<file path="src/rtl/irq_frontend_pkg.sv">
// rtl/irq_frontend_pkg.sv - shared width, FSM states and grant-select functions for irq_request_frontend
// ROUND_ROBIN_EN adds the pointer-rotated select and onehot-to-index helpers.
package irq_frontend_pkg;

  localparam int REQ_W = 8;

  typedef enum logic {ST_IDLE, ST_OFFER} state_e;

  // Highest set bit wins: bit 7 first, bit 0 last.
  function automatic logic [REQ_W-1:0] select_fixed(input logic [REQ_W-1:0] elig);
    logic [REQ_W-1:0] g;
    g = '0;
    for (int i = REQ_W - 1; i >= 0; i--) begin
      if (elig[i] && (g == '0)) g[i] = 1'b1;
    end
    return g;
  endfunction

`ifdef ROUND_ROBIN_EN
  // Search starts at ptr-1 and wraps downward, so ptr itself is tried last.
  function automatic logic [REQ_W-1:0] select_rr(input logic [REQ_W-1:0] elig,
                                                 input logic [2:0] ptr);
    logic [REQ_W-1:0] g;
    logic [2:0]       idx;
    g = '0;
    for (int i = 1; i <= REQ_W; i++) begin
      idx = ptr - 3'(i);
      if (elig[idx] && (g == '0)) g[idx] = 1'b1;
    end
    return g;
  endfunction

  function automatic logic [2:0] onehot_idx(input logic [REQ_W-1:0] oh);
    logic [2:0] k;
    k = '0;
    for (int i = 0; i < REQ_W; i++) begin
      if (oh[i]) k = 3'(i);
    end
    return k;
  endfunction
`endif

endpackage

</file>
<file path="src/rtl/sync_chain.sv">
// rtl/sync_chain.sv - single-bit SYNC_STAGES flop synchronizer, async active-low reset to 0
module sync_chain #(
  parameter int SYNC_STAGES = 2
) (
  input  logic clk,
  input  logic rst_n,
  input  logic d,
  output logic q
);

  logic [SYNC_STAGES-1:0] ff;

  always_ff @(posedge clk or negedge rst_n) begin
    if (!rst_n) ff <= '0;
    else        ff <= {ff[SYNC_STAGES-2:0], d};
  end

  assign q = ff[SYNC_STAGES-1];

endmodule

</file>
<file path="src/rtl/irq_request_frontend.sv">
// rtl/irq_request_frontend.sv - synchronize, latch and offer one-hot interrupt grants on valid/ready
// Optional macro ROUND_ROBIN_EN selects rotating priority instead of fixed bit-7-first priority.
module irq_request_frontend
  import irq_frontend_pkg::*;
#(
  parameter int SYNC_STAGES = 2,
  parameter int EDGE_MODE   = 1
) (
  input  logic             clk,
  input  logic             rst_n,
  input  logic [REQ_W-1:0] req_i,
  input  logic [REQ_W-1:0] mask_i,
  input  logic             ready_i,
  output logic             valid_o,
  output logic [REQ_W-1:0] onehot_o,
  output logic [REQ_W-1:0] pending_o,
  output logic             lost_o
);

  logic [REQ_W-1:0] req_s;
  logic [REQ_W-1:0] req_d;
  logic [REQ_W-1:0] pending;
  logic [REQ_W-1:0] onehot_q, onehot_n;
  logic [REQ_W-1:0] set, clr, eligible;
  logic             lost_q;
  state_e           state_q, state_n;

  for (genvar b = 0; b < REQ_W; b++) begin : g_sync
    sync_chain #(.SYNC_STAGES(SYNC_STAGES)) u_sync (
      .clk   (clk),
      .rst_n (rst_n),
      .d     (req_i[b]),
      .q     (req_s[b])
    );
  end

  assign set      = (EDGE_MODE != 0) ? (req_s & ~req_d) : req_s;
  assign clr      = (state_q == ST_OFFER && ready_i) ? onehot_q : '0;
  assign eligible = pending & ~mask_i;

`ifdef ROUND_ROBIN_EN
  logic [2:0] ptr_q;

  always_ff @(posedge clk or negedge rst_n) begin
    if (!rst_n)           ptr_q <= 3'd7;
    else if (clr != '0)   ptr_q <= onehot_idx(onehot_q);
  end
`endif

  always_comb begin
    state_n  = state_q;
    onehot_n = onehot_q;
    case (state_q)
      ST_IDLE: begin
        onehot_n = '0;
        if (eligible != '0) begin
`ifdef ROUND_ROBIN_EN
          onehot_n = select_rr(eligible, ptr_q);
`else
          onehot_n = select_fixed(eligible);
`endif
          state_n  = ST_OFFER;
        end
      end
      ST_OFFER: begin
        // Grant stays frozen until accepted, regardless of later mask or pending changes.
        if (ready_i) begin
          onehot_n = '0;
          state_n  = ST_IDLE;
        end
      end
      default: begin
        onehot_n = '0;
        state_n  = ST_IDLE;
      end
    endcase
  end

  always_ff @(posedge clk or negedge rst_n) begin
    if (!rst_n) begin
      req_d    <= '0;
      pending  <= '0;
      lost_q   <= 1'b0;
      state_q  <= ST_IDLE;
      onehot_q <= '0;
    end else begin
      req_d    <= req_s;
      // A set landing on the bit being cleared keeps the new event.
      pending  <= (pending & ~clr) | set;
      if ((set & pending & ~clr) != '0) lost_q <= 1'b1;
      state_q  <= state_n;
      onehot_q <= onehot_n;
    end
  end

  assign valid_o   = (state_q == ST_OFFER);
  assign onehot_o  = onehot_q;
  assign pending_o = pending;
  assign lost_o    = lost_q;

endmodule

</file>
<file path="config.mk">
export PLATFORM = ihp-sg13g2
export DESIGN_NAME = irq_request_frontend
export DESIGN_NICKNAME = d
export VERILOG_FILES = /design/src/rtl/irq_frontend_pkg.sv /design/src/rtl/sync_chain.sv /design/src/rtl/irq_request_frontend.sv
export SDC_FILE = /design/constraint.sdc
export NUM_CORES = 1
export LEC_CHECK = 0
export ABC_AREA = 1
export BUFFER_PORTS_ARGS = -buffer_cell sg13g2_buf_2
export CELL_PAD_IN_SITES_DETAIL_PLACEMENT = 0
export CELL_PAD_IN_SITES_GLOBAL_PLACEMENT = 1
export CORE_MARGIN = 24
export CORE_UTILIZATION = 43
export CTS_CLUSTER_SIZE = 8
export DETAILED_ROUTE_END_ITERATION = 10
export GPL_TIMING_DRIVEN = 0
export HOLD_SLACK_MARGIN = 0.05
export PLACE_DENSITY = 0.89
export SETUP_SLACK_MARGIN = 0.02
export SYNTH_ARGS = -nofsm -noshare
export SYNTH_HDL_FRONTEND = slang
export SYNTH_SLANG_ARGS = --single-unit
</file>
<file path="constraint.sdc">
create_clock -name clk -period 0.9 [get_ports clk]
set_input_delay 0.09 -clock clk [delete_from_list [all_inputs] [get_ports clk]]
set_output_delay 0.09 -clock clk [all_outputs]
set_load 0.02 [all_outputs]
</file>
==> flow_metrics.tcl, run 1 <==
set metrics [dict create \
    die_h_um 129 \
    use_metal2_pct 10.6 \
    finalCriticalPeriod_ns 0.884 \
    cts.path.max_buffers 2 \
    syn_area_um2 2820 \
    ys_warn_count 1 \
    synth_compound_area_share_pct 6.12 \
    rows 20 \
    diodes 0 \
    drtIter0Drc 70 \
    yosys-mux-area-fraction_pct 0 \
    crit_path_end_kind "flop" \
    drtAntennaViolNets 0 \
    overflow 0 \
    dr_wl_metal4_um 59 \
    use_metal4_pct 0 \
    ys.flop_type "dfrbpq_1" \
    arrival_ns 0.98 \
    worstMarginPinSlew_ns 0.244 \
    taps 0 \
    setup.worst_path.start_class "flop" \
    holdPathEnd "onehot_o[4]$_DFFE_PN0P_" \
    busiest_layer "Metal2" \
    drive_gt1_share_pct 26.6 \
    rsz0062_at_grt "yes" \
    synth_comb_area_leader "simple AND/OR/NAND/NOR gates" \
    dp_hpwl_um 3750 \
    antenna_found_initial 0 \
    synth_commonest_cells "dfrbpq_1 (42), nand2_1 (16), nand3_1 (15)" \
    rr_endpoint "onehot_o[2]$_DFFE_PN0P_" \
    finalCritPeriodShare_pct 98.2 \
    final_hold_viol_count 0 \
    switching_share_pct 15.5 \
    p_seq_share_pct 70.9 \
    synthXorXnorAreaFrac_pct 0 \
    post_drt_via_cell_ratio 5.31 \
    fin_ws_ns 0.0164 \
    max_cap_violations 0 \
    first_global_vias 1174 \
    yosysTopAreaCell "dfrbpq_1" \
    synth-simple-area-share_pct 18.3 \
    place_ws_ns -0.194 \
    clkLatencyLatePin_ns 0.22 \
    r2r-start "valid_o$_DFF_PN0_" \
    ys_seq_area_share_pct 73.0 \
    grt_pass1_wl_um 7510 \
    port_buffers 36 \
    grt_max_degree 9 \
    wire_per_inst_um 24.0 \
    rrSetupSlack_ns 0.02 \
    cp_max_fo 8 \
    path_class "flop to flop" \
    dieArea_um2 16600 \
    max_freq_mhz 1130 \
    layout-area-overhead-vs-synth_pct 27.8 \
    place.gp.congestion 0.499 \
    wirelength_um 4860 \
    design.core.area_um2 6100 \
    hold_path_depth 3 \
    route.vias.total 1077 \
    setup_viol 0 \
    track_usage_pct 4.27 \
    use_metal3_pct 6.94 \
    hp-class "input port to flop" \
    fin_nets 218 \
    skew_ns 0.00339 \
    intPower_mw 3.06 \
    powerDensity_nw_per_um2 1010 \
    ir_drop_v 0.0142 \
    clkPwrFrac_pct 21.5 \
    cts_tree "done" \
    synth_cell_types 13 \
    start_util_pct 46.2 \
    synth_area_per_cell_um2 21.8 \
    required_ns 1.00 \
    synthCells 129 \
    synth_nets 148 \
    die_width_um 129 \
    rr_worst_depth 6 \
    clk_pin_slew_ns 0.04 \
    fin_total_pwr_mw 3.63 \
    synth_top_area_share_pct 73.0 \
    first_pass_iters 4 \
    power_switching_mw 0.563 \
    drc 0 \
    max-slew-margin-rel_pct 90.3 \
    slew_violations 0 \
    yosysMostFrequentCell "dfrbpq_1" \
    outcome "complete, no violations" \
    ioPinCount 37 \
    clock-sinks 42 \
    metal2_length_um 2560 \
    htree_levels 3 \
    p_comb_share_pct 7.6 \
    synth_seq_cells 42 \
    cts_root_buffer "buf_4" \
    hp-start "mask_i[4]" \
    p_leak_nw 179 \
    cts_buffers 9 \
    drv_fanout 0 \
    synth_area_leaders "dfrbpq_1 (73%), nand3_1 (4.8%), nand2_1 (4.1%)" \
    wl_metal3_um 2240 \
]
-- final cells by class --
class / instances / area [µm²]
Clock buffer: 9 / 131
Inverter: 9 / 49.0
Multi-Input combinational cell: 77 / 699
Fill cell: 321 / 2500
Clock inverter: 6 / 32.7
Sequential cell: 42 / 2060
Timing Repair Buffer: 60 / 630
-- cells by family after synthesis --
group,count (synthesis)
DFF,42
AOI/OAI and AO/OA,16
buffers and inverters,10
and+or+nand+nor,61
-- power by group through the flow --
stage / logic, mW / clock network (mW) / registers, mW
3_3_place_gp: 0.220 / 0 / 2.59
3_5_place_dp: 0.235 / 0 / 2.60
2_1_floorplan: 0.0924 / 0 / 2.62
5_1_grt: 0.304 / 0.879 / 2.58
6_report: 0.278 / 0.779 / 2.57
4_1_cts: 0.269 / 0.800 / 2.57
-- timing repair --
item / 4_1_cts / 5_1_grt
pin swaps: 3 / 5
gates resized for setup: 6 / 5
setup buffers: 5 / 5
endpoints found under the setup margin: 12 / 7
cloned: 0 / 0
hold buffers: 8 / 0
endpoints found under the hold margin: 8 / 0
-- flip-flops by register name, indices dropped and copies added, names as in the netlist --
register          flops
valid_o               1
onehot_o              8
pending_o             8
g_sync.u_sync.ff     16
lost_o                1
req_d                 8
-- layer usage --
layer	vias up	part of all wire, %
Metal1	598	-
Metal2	471	53
Metal3	8	46
Metal4	0	1.2
Metal5	-	0
-- how the worst max path moves through the flow --
stage	from	cells after the start	endpoint
floorplan	valid_o$_DFF_PN0_	7	lost_o$_DFFE_PN0P_
global placement	valid_o$_DFF_PN0_	7	lost_o$_DFFE_PN0P_
detailed placement	valid_o$_DFF_PN0_	8	lost_o$_DFFE_PN0P_
CTS	valid_o$_DFF_PN0_	6	onehot_o[2]$_DFFE_PN0P_
global route	valid_o$_DFF_PN0_	6	onehot_o[2]$_DFFE_PN0P_
finish	valid_o$_DFF_PN0_	6	onehot_o[2]$_DFFE_PN0P_
-- per-stage QoR --
step / instance area [µm²] / utilization, % / instances / TNS, ns / hold WS, ns
finish: 3600 / 59.0 / 203 / 0 / 0.0839
global route: 3600 / 59.0 / 203 / -0.0745 / 0.0777
CTS: 3550 / 58.3 / 200 / 0 / 0.0812
detailed placement: 3200 / 52.5 / 173 / -1.13 / 0.181
global placement: 3140 / 51.6 / 165 / 0 / 0.181
floorplan: 2820 / - / 129 / 0 / 0.122
-- worst max-delay path, stage by stage (launching register included) --
cell and delay [ns]:
dfrbpq_2 0.20, buf_16 0.08, a21oi_2 0.07, nand3_1 0.11, nor2b_2 0.13, nand3_1 0.12
nand2_1 0.06
-- placed cells by master, fill, tap and decap left out, drive strengths merged --
| master | netlist | final |
|---|---|---|
| nor2b | 12 | 12 |
| dlygate4sd3 | 0 | 8 |
| dfrbpq | 42 | 42 |
| o21ai | 7 | 7 |
| nor2 | 7 | 7 |
| a21oi | 3 | 3 |
| nand3 | 15 | 15 |
| nand2 | 16 | 16 |
| buf | 1 | 61 |
| inv | 9 | 15 |
| a21o | 6 | 6 |
| nand2b | 11 | 11 |
No activity file was read; power rests on OpenSTA's default activity.
==> run 2: changes to the inputs <==
CELL_PAD_IN_SITES_DETAIL_PLACEMENT = 2   (was 0)
CELL_PAD_IN_SITES_GLOBAL_PLACEMENT = 2   (was 1)
CORE_UTILIZATION = 33   (was 43)
PLACE_DENSITY = 0.85   (was 0.89)
SKIP_LAST_GASP = 1   (was default)
clock period = 0.8 ns   (was 0.9 ns; I/O delays follow)
==> flow_metrics.tcl, run 2 (same netlist as run 1, synthesis figures left out) <==
set metrics [dict create \
    cts.path.max_buffers 2 \
    cts_root_buffer "buf_4" \
    design_area_um2 3650 \
    layout-area-overhead-vs-synth_pct 29.6 \
    max-slew-margin-rel_pct 90.2 \
    hold_slack_ns 0.0714 \
    post_drt_via_cell_ratio 5.57 \
    final_common_cell "dfrbpq_1" \
    p_leak_nw 290 \
    rr_endpoint "onehot_o[0]$_DFFE_PN0P_" \
    drive_gt1_share_pct 30.0 \
    rrSetupSlack_ns -0.07 \
    path_class "flop to flop" \
    crit_top_cell "nand3_1" \
    grt_pass1_wl_um 9190 \
    drtIter0Drc 42 \
    overflow 0 \
    start_util_pct 35.2 \
    die_width_um 140 \
    rows 23 \
    htree_levels 3 \
    finalCriticalPeriod_ns 0.874 \
    first_pass_iters 4 \
    cp-startpoint "valid_o$_DFF_PN0_" \
    port_buffers 36 \
    violations "setup timing" \
    mostFrequentLayoutCells "dfrbpq_1 (41), buf_2 (38), buf_1 (16)" \
    cts_buffers 9 \
    cp_max_fo 7 \
    fin_total_pwr_mw 4.16 \
    max_freq_mhz 1140 \
    taps 0 \
    design.core.area_um2 8010 \
    worstMarginPinSlew_ns 0.245 \
    drv_fanout 0 \
    die_h_um 140 \
    ioPinCount 37 \
    dp_cells 173 \
    cts_tree "done" \
    clock-sinks 42 \
    clk_pin_slew_ns 0.05 \
    r2r-start "valid_o$_DFF_PN0_" \
    fin_cells 207 \
    drtAntennaViolNets 0 \
    drc 0 \
    required_ns 0.92 \
    path_cells "buf_16 -> a21oi_2 -> nand3_1 -> nor2b_2 -> nand3_1 -> nand2_1" \
    final_hold_viol_count 0 \
    hp-class "input port to flop" \
    finalCritPeriodShare_pct 109 \
    worst-path-stages 6 \
    cp_slowest_stage_delay_ns 0.21 \
    setup_viol 8 \
    fin_nets 222 \
    clkLatencyLatePin_ns 0.23 \
    final_util_pct 45.6 \
    rr_worst_depth 6 \
    largest_reg_flops 16 \
    first_global_vias 1321 \
    crit_path_end_kind "flop" \
    place_ws_ns -0.334 \
    antenna_found_initial 0 \
    place.gp.congestion 0.498 \
    dp_hpwl_um 4410 \
    outcome "finished with violations" \
    track_usage_pct 4.45 \
    worst-path-buf-inv 1 \
    arrival_ns 0.99 \
    wirelength_um 6110 \
    crit_family "simple AND/OR/NAND/NOR gates" \
    diodes 0 \
    regMostFlops "g_sync.u_sync.ff" \
    max_cap_violations 0 \
    powerDensity_nw_per_um2 1140 \
    skew_ns 0.00547 \
    grt_max_degree 9 \
    fin_ws_ns -0.0737 \
    slew_violations 0 \
    ir_drop_v 0.00756 \
    route.vias.total 1153 \
    setup_tns_ns -0.372 \
    dieArea_um2 19700 \
    worst_path_max_delay_cell "dfrbpq_2" \
    rsz0062_at_grt "yes" \
    setup.worst_path.start_class "flop" \
    endpoint "onehot_o[0]$_DFFE_PN0P_" \
    wire_per_inst_um 29.5 \
    place_area_um2 3200 \
]
[run 2: changes by cell type in the layout (fill, tap and decap cells not counted), moves of 2 or more]
| cell | previous run | this run |
|---|---|---|
| nand2_1 | 14 | 12 |
| buf_1 | 13 | 16 |
| inv_1 | 15 | 12 |
| inv_2 | 0 | 3 |
| nand2_2 | 2 | 4 |
[run 2: how the worst min path moves through the flow]
stage / slack (ns) / from / to / cells after the start
2_1_floorplan: 0.11 / req_i[0] / g_sync[0].u_sync.ff[0]$_DFF_PN0_ / 0
3_3_place_gp: 0.17 / req_i[1] / g_sync[1].u_sync.ff[0]$_DFF_PN0_ / 1
3_5_place_dp: 0.17 / req_i[5] / g_sync[5].u_sync.ff[0]$_DFF_PN0_ / 1
4_1_cts: 0.07 / mask_i[5] / onehot_o[5]$_DFFE_PN0P_ / 3
5_1_grt: 0.08 / mask_i[5] / onehot_o[5]$_DFFE_PN0P_ / 3
6_report: 0.07 / mask_i[6] / onehot_o[6]$_DFFE_PN0P_ / 4
[run 2: cell type report]
class / instances / area (µm²)
fill: 509 / 4360
sequential: 42 / 2060
clock inverter: 6 / 32.7
timing repair buffer: 64 / 660
clock buffer: 9 / 131
inverter: 9 / 54.4
multi-input combinational: 77 / 715
[run 2: tightest hold or removal path: stages]
cell and delay, ns:
buf_2 0.05, nor2b_1 0.04, nand2_1 0.04, o21ai_1 0.05
[run 2: what timing repair did]
action	CTS	global route
setup buffers	7	5
pin swaps	4	8
endpoints found under the setup margin	17	11
resized for setup	9	7
hold buffers	8	0
hold endpoints to repair	8	0
[run 2: routing by layer]
metal	vias to the layer above	global-route usage, %	wire length [µm]
Metal3	8	6.38	2510
Metal2	538	12.1	3570
Metal5	-	0	0
Metal4	0	0	28
Metal1	607	-	-
[run 2: power by group]
group	switching, mW	internal [mW]
registers	0.0395	2.86
clock network	0.492	0.436
logic	0.171	0.161
==> run 3: changes to the inputs <==
CORE_MARGIN = default   (was 24)
SYNTH_HIERARCHICAL = 1   (was default)
TNS_END_PERCENT = 100   (was default)
==> flow_metrics.tcl, run 3 <==
set metrics [dict create \
    finalCritPeriodShare_pct 111 \
    finalCriticalPeriod_ns 0.887 \
    cts.path.max_buffers 2 \
    yosysMostFrequentCell "dfrbpq_1" \
    crit_path_end_kind "flop" \
    p_seq_share_pct 69.7 \
    synth_area_leaders "dfrbpq_1 (72%), nand3_1 (4.8%), nand2_1 (4.1%)" \
    die_width_um 128 \
    port_buffers 36 \
    p_comb_share_pct 8.2 \
    powerDensity_nw_per_um2 1130 \
    synth_area_per_cell_um2 21.9 \
    switching_share_pct 16.8 \
    design.core.area_um2 8400 \
    ys_seq_area_share_pct 72.2 \
    worstMarginPinSlew_ns 0.252 \
    htree_levels 3 \
    cts_buffers 9 \
    place_area_um2 3240 \
    rr_worst_depth 7 \
    track_usage_pct 5.31 \
    regMostFlops "g_sync.u_sync/ff" \
    required_ns 0.91 \
    fin_ws_ns -0.0872 \
    yosysTopAreaCell "dfrbpq_1" \
    clock-sinks 42 \
    taps 0 \
    cts_root_buffer "buf_4" \
    synthCells 130 \
    post_drt_via_cell_ratio 5.35 \
    power_switching_mw 0.698 \
    synth_cell_types 14 \
    first_pass_iters 4 \
    dp_cells 175 \
    ioPinCount 37 \
    die_h_um 128 \
    path_class "flop to flop" \
    max-slew-margin-rel_pct 89.9 \
    first_global_vias 1343 \
    ys.flop_type "dfrbpq_1" \
    clk_pin_slew_ns 0.05 \
    dp_hpwl_um 4290 \
    cts_tree "done" \
    fin_nets 230 \
    cp_max_fo 6 \
    design_area_um2 3680 \
    mostFrequentLayoutCells "dfrbpq_1 (41), buf_2 (38), buf_1 (23)" \
    rows 24 \
    max_cap_violations 0 \
    slew_violations 0 \
    route.vias.total 1151 \
    largest_reg_flops 16 \
    synth_seq_cells 42 \
    layout-area-overhead-vs-synth_pct 29.3 \
    hp-start "mask_i[6]" \
    antenna_found_initial 0 \
    setup_viol 9 \
    synth_commonest_cells "dfrbpq_1 (42), nand2_1 (16), nand3_1 (15)" \
    max_freq_mhz 1130 \
    crit_top_cell "nand3_1" \
    synth_nets 149 \
    diodes 0 \
    clkLatencyLatePin_ns 0.23 \
    place.gp.congestion 0.477 \
    fin_cells 215 \
    r2r-start "valid_o$_DFF_PN0_" \
    path_cells "buf_8 -> buf_1 -> nand3_1 -> nand3_1 -> nand2b_1 -> nor2_1 -> nand3_1" \
    grt_pass1_wl_um 8990 \
    setup.worst_path.start_class "flop" \
    arrival_ns 0.99 \
    final_hold_viol_count 0 \
    drive_gt1_share_pct 28.4 \
    clkPwrFrac_pct 22.1 \
    grt_max_degree 9 \
    skew_ns 0.00475 \
    drc 0 \
    drtAntennaViolNets 0 \
    dieArea_um2 16400 \
    synth_top_area_share_pct 72.2 \
    overflow 0 \
    worst_path_max_delay_cell "dfrbpq_2" \
    wirelength_um 5960 \
    hold_path_depth 4 \
    syn_area_um2 2850 \
    hp-class "input port to flop" \
    ir_drop_v 0.00858 \
    outcome "finished with violations" \
    drtIter0Drc 30 \
    intPower_mw 3.45 \
    violations "setup timing" \
    cp-startpoint "valid_o$_DFF_PN0_" \
    cp_slowest_stage_delay_ns 0.20 \
    start_util_pct 33.9 \
    wire_per_inst_um 27.7 \
    ys_warn_count 11 \
    drv_fanout 0 \
    rsz0062_at_grt "yes" \
    final_common_cell "dfrbpq_1" \
    p_leak_nw 313 \
]
[run 3: repair_timing]
action / 4_1_cts / 5_1_grt
gates resized for setup: 7 / 8
hold endpoints to repair: 8 / 0
hold buffers: 8 / 0
pin swaps: 5 / 4
endpoints found under the setup margin: 16 / 20
setup buffers: 11 / 10
[run 3: cell type report]
cell class	instances	area, µm²
repair buffers	71	689
inverters	9	54.4
multi-input cells	78	717
fillers	541	4720
clock inverters	6	32.7
flip-flops and latches	42	2060
clock buffers	9	131
[run 3: path summary, 6_finish.rpt]
path | end | slack (ns)
max in group asynchronous | g_sync[1].u_sync/ff[0]$_DFF_PN0_ | 0.14
min in group asynchronous | pending_o[2]$_DFF_PN0_ | 0.15
hold / removal | onehot_o[6]$_DFFE_PN0P_ | 0.08
hold reg to reg | g_sync[0].u_sync/ff[1]$_DFF_PN0_ | 0.20
setup / recovery | lost_o$_DFFE_PN0P_ | -0.09
setup reg to reg | lost_o$_DFFE_PN0P_ | -0.09
[run 3: cell families after synthesis]
family / synth area share [%]
buf+inv: 3.31
compound gates: 6.05
flops: 72.2
simple gates: 18.4
[run 3: critical path, delay by kind of cell, from the launching register on]
kind                   cells  cell delay [ns]
flip-flops                 1             0.20
AND/OR/NAND/NOR            5             0.40
buffers and inverters      2             0.17
[run 3: through the flow]
step	utilization (%)	TNS (ns)	worst slack [ns]	total power [mW]	hold slack (ns)
2_1_floorplan	-	0	0.0111	3.06	0.112
3_3_place_gp	37.8	-0.345	-0.0487	3.18	0.171
3_5_place_dp	38.6	-4.50	-0.283	3.21	0.172
4_1_cts	42.7	-0.386	-0.0753	4.16	0.0554
5_1_grt	43.8	-1.20	-0.155	4.30	0.0920
6_report	43.8	-0.484	-0.0872	4.15	0.0795
[run 3: metal layers]
metal / vias to the layer above / routed length [µm] / global-route usage (%)
Metal5: - / 0 / 0
Metal4: 0 / 30 / 0
Metal3: 8 / 2390 / 7.96
Metal2: 520 / 3540 / 14.0
Metal1: 623 / - / -
[run 3: power groups by stage]
stage | Combinational (mW) | Clock, mW | Sequential (mW)
2_1_floorplan | 0.113 | 0 | 2.95
3_3_place_gp | 0.259 | 0 | 2.92
3_5_place_dp | 0.281 | 0 | 2.93
4_1_cts | 0.317 | 0.943 | 2.90
5_1_grt | 0.372 | 1.03 | 2.90
6_report | 0.339 | 0.918 | 2.90
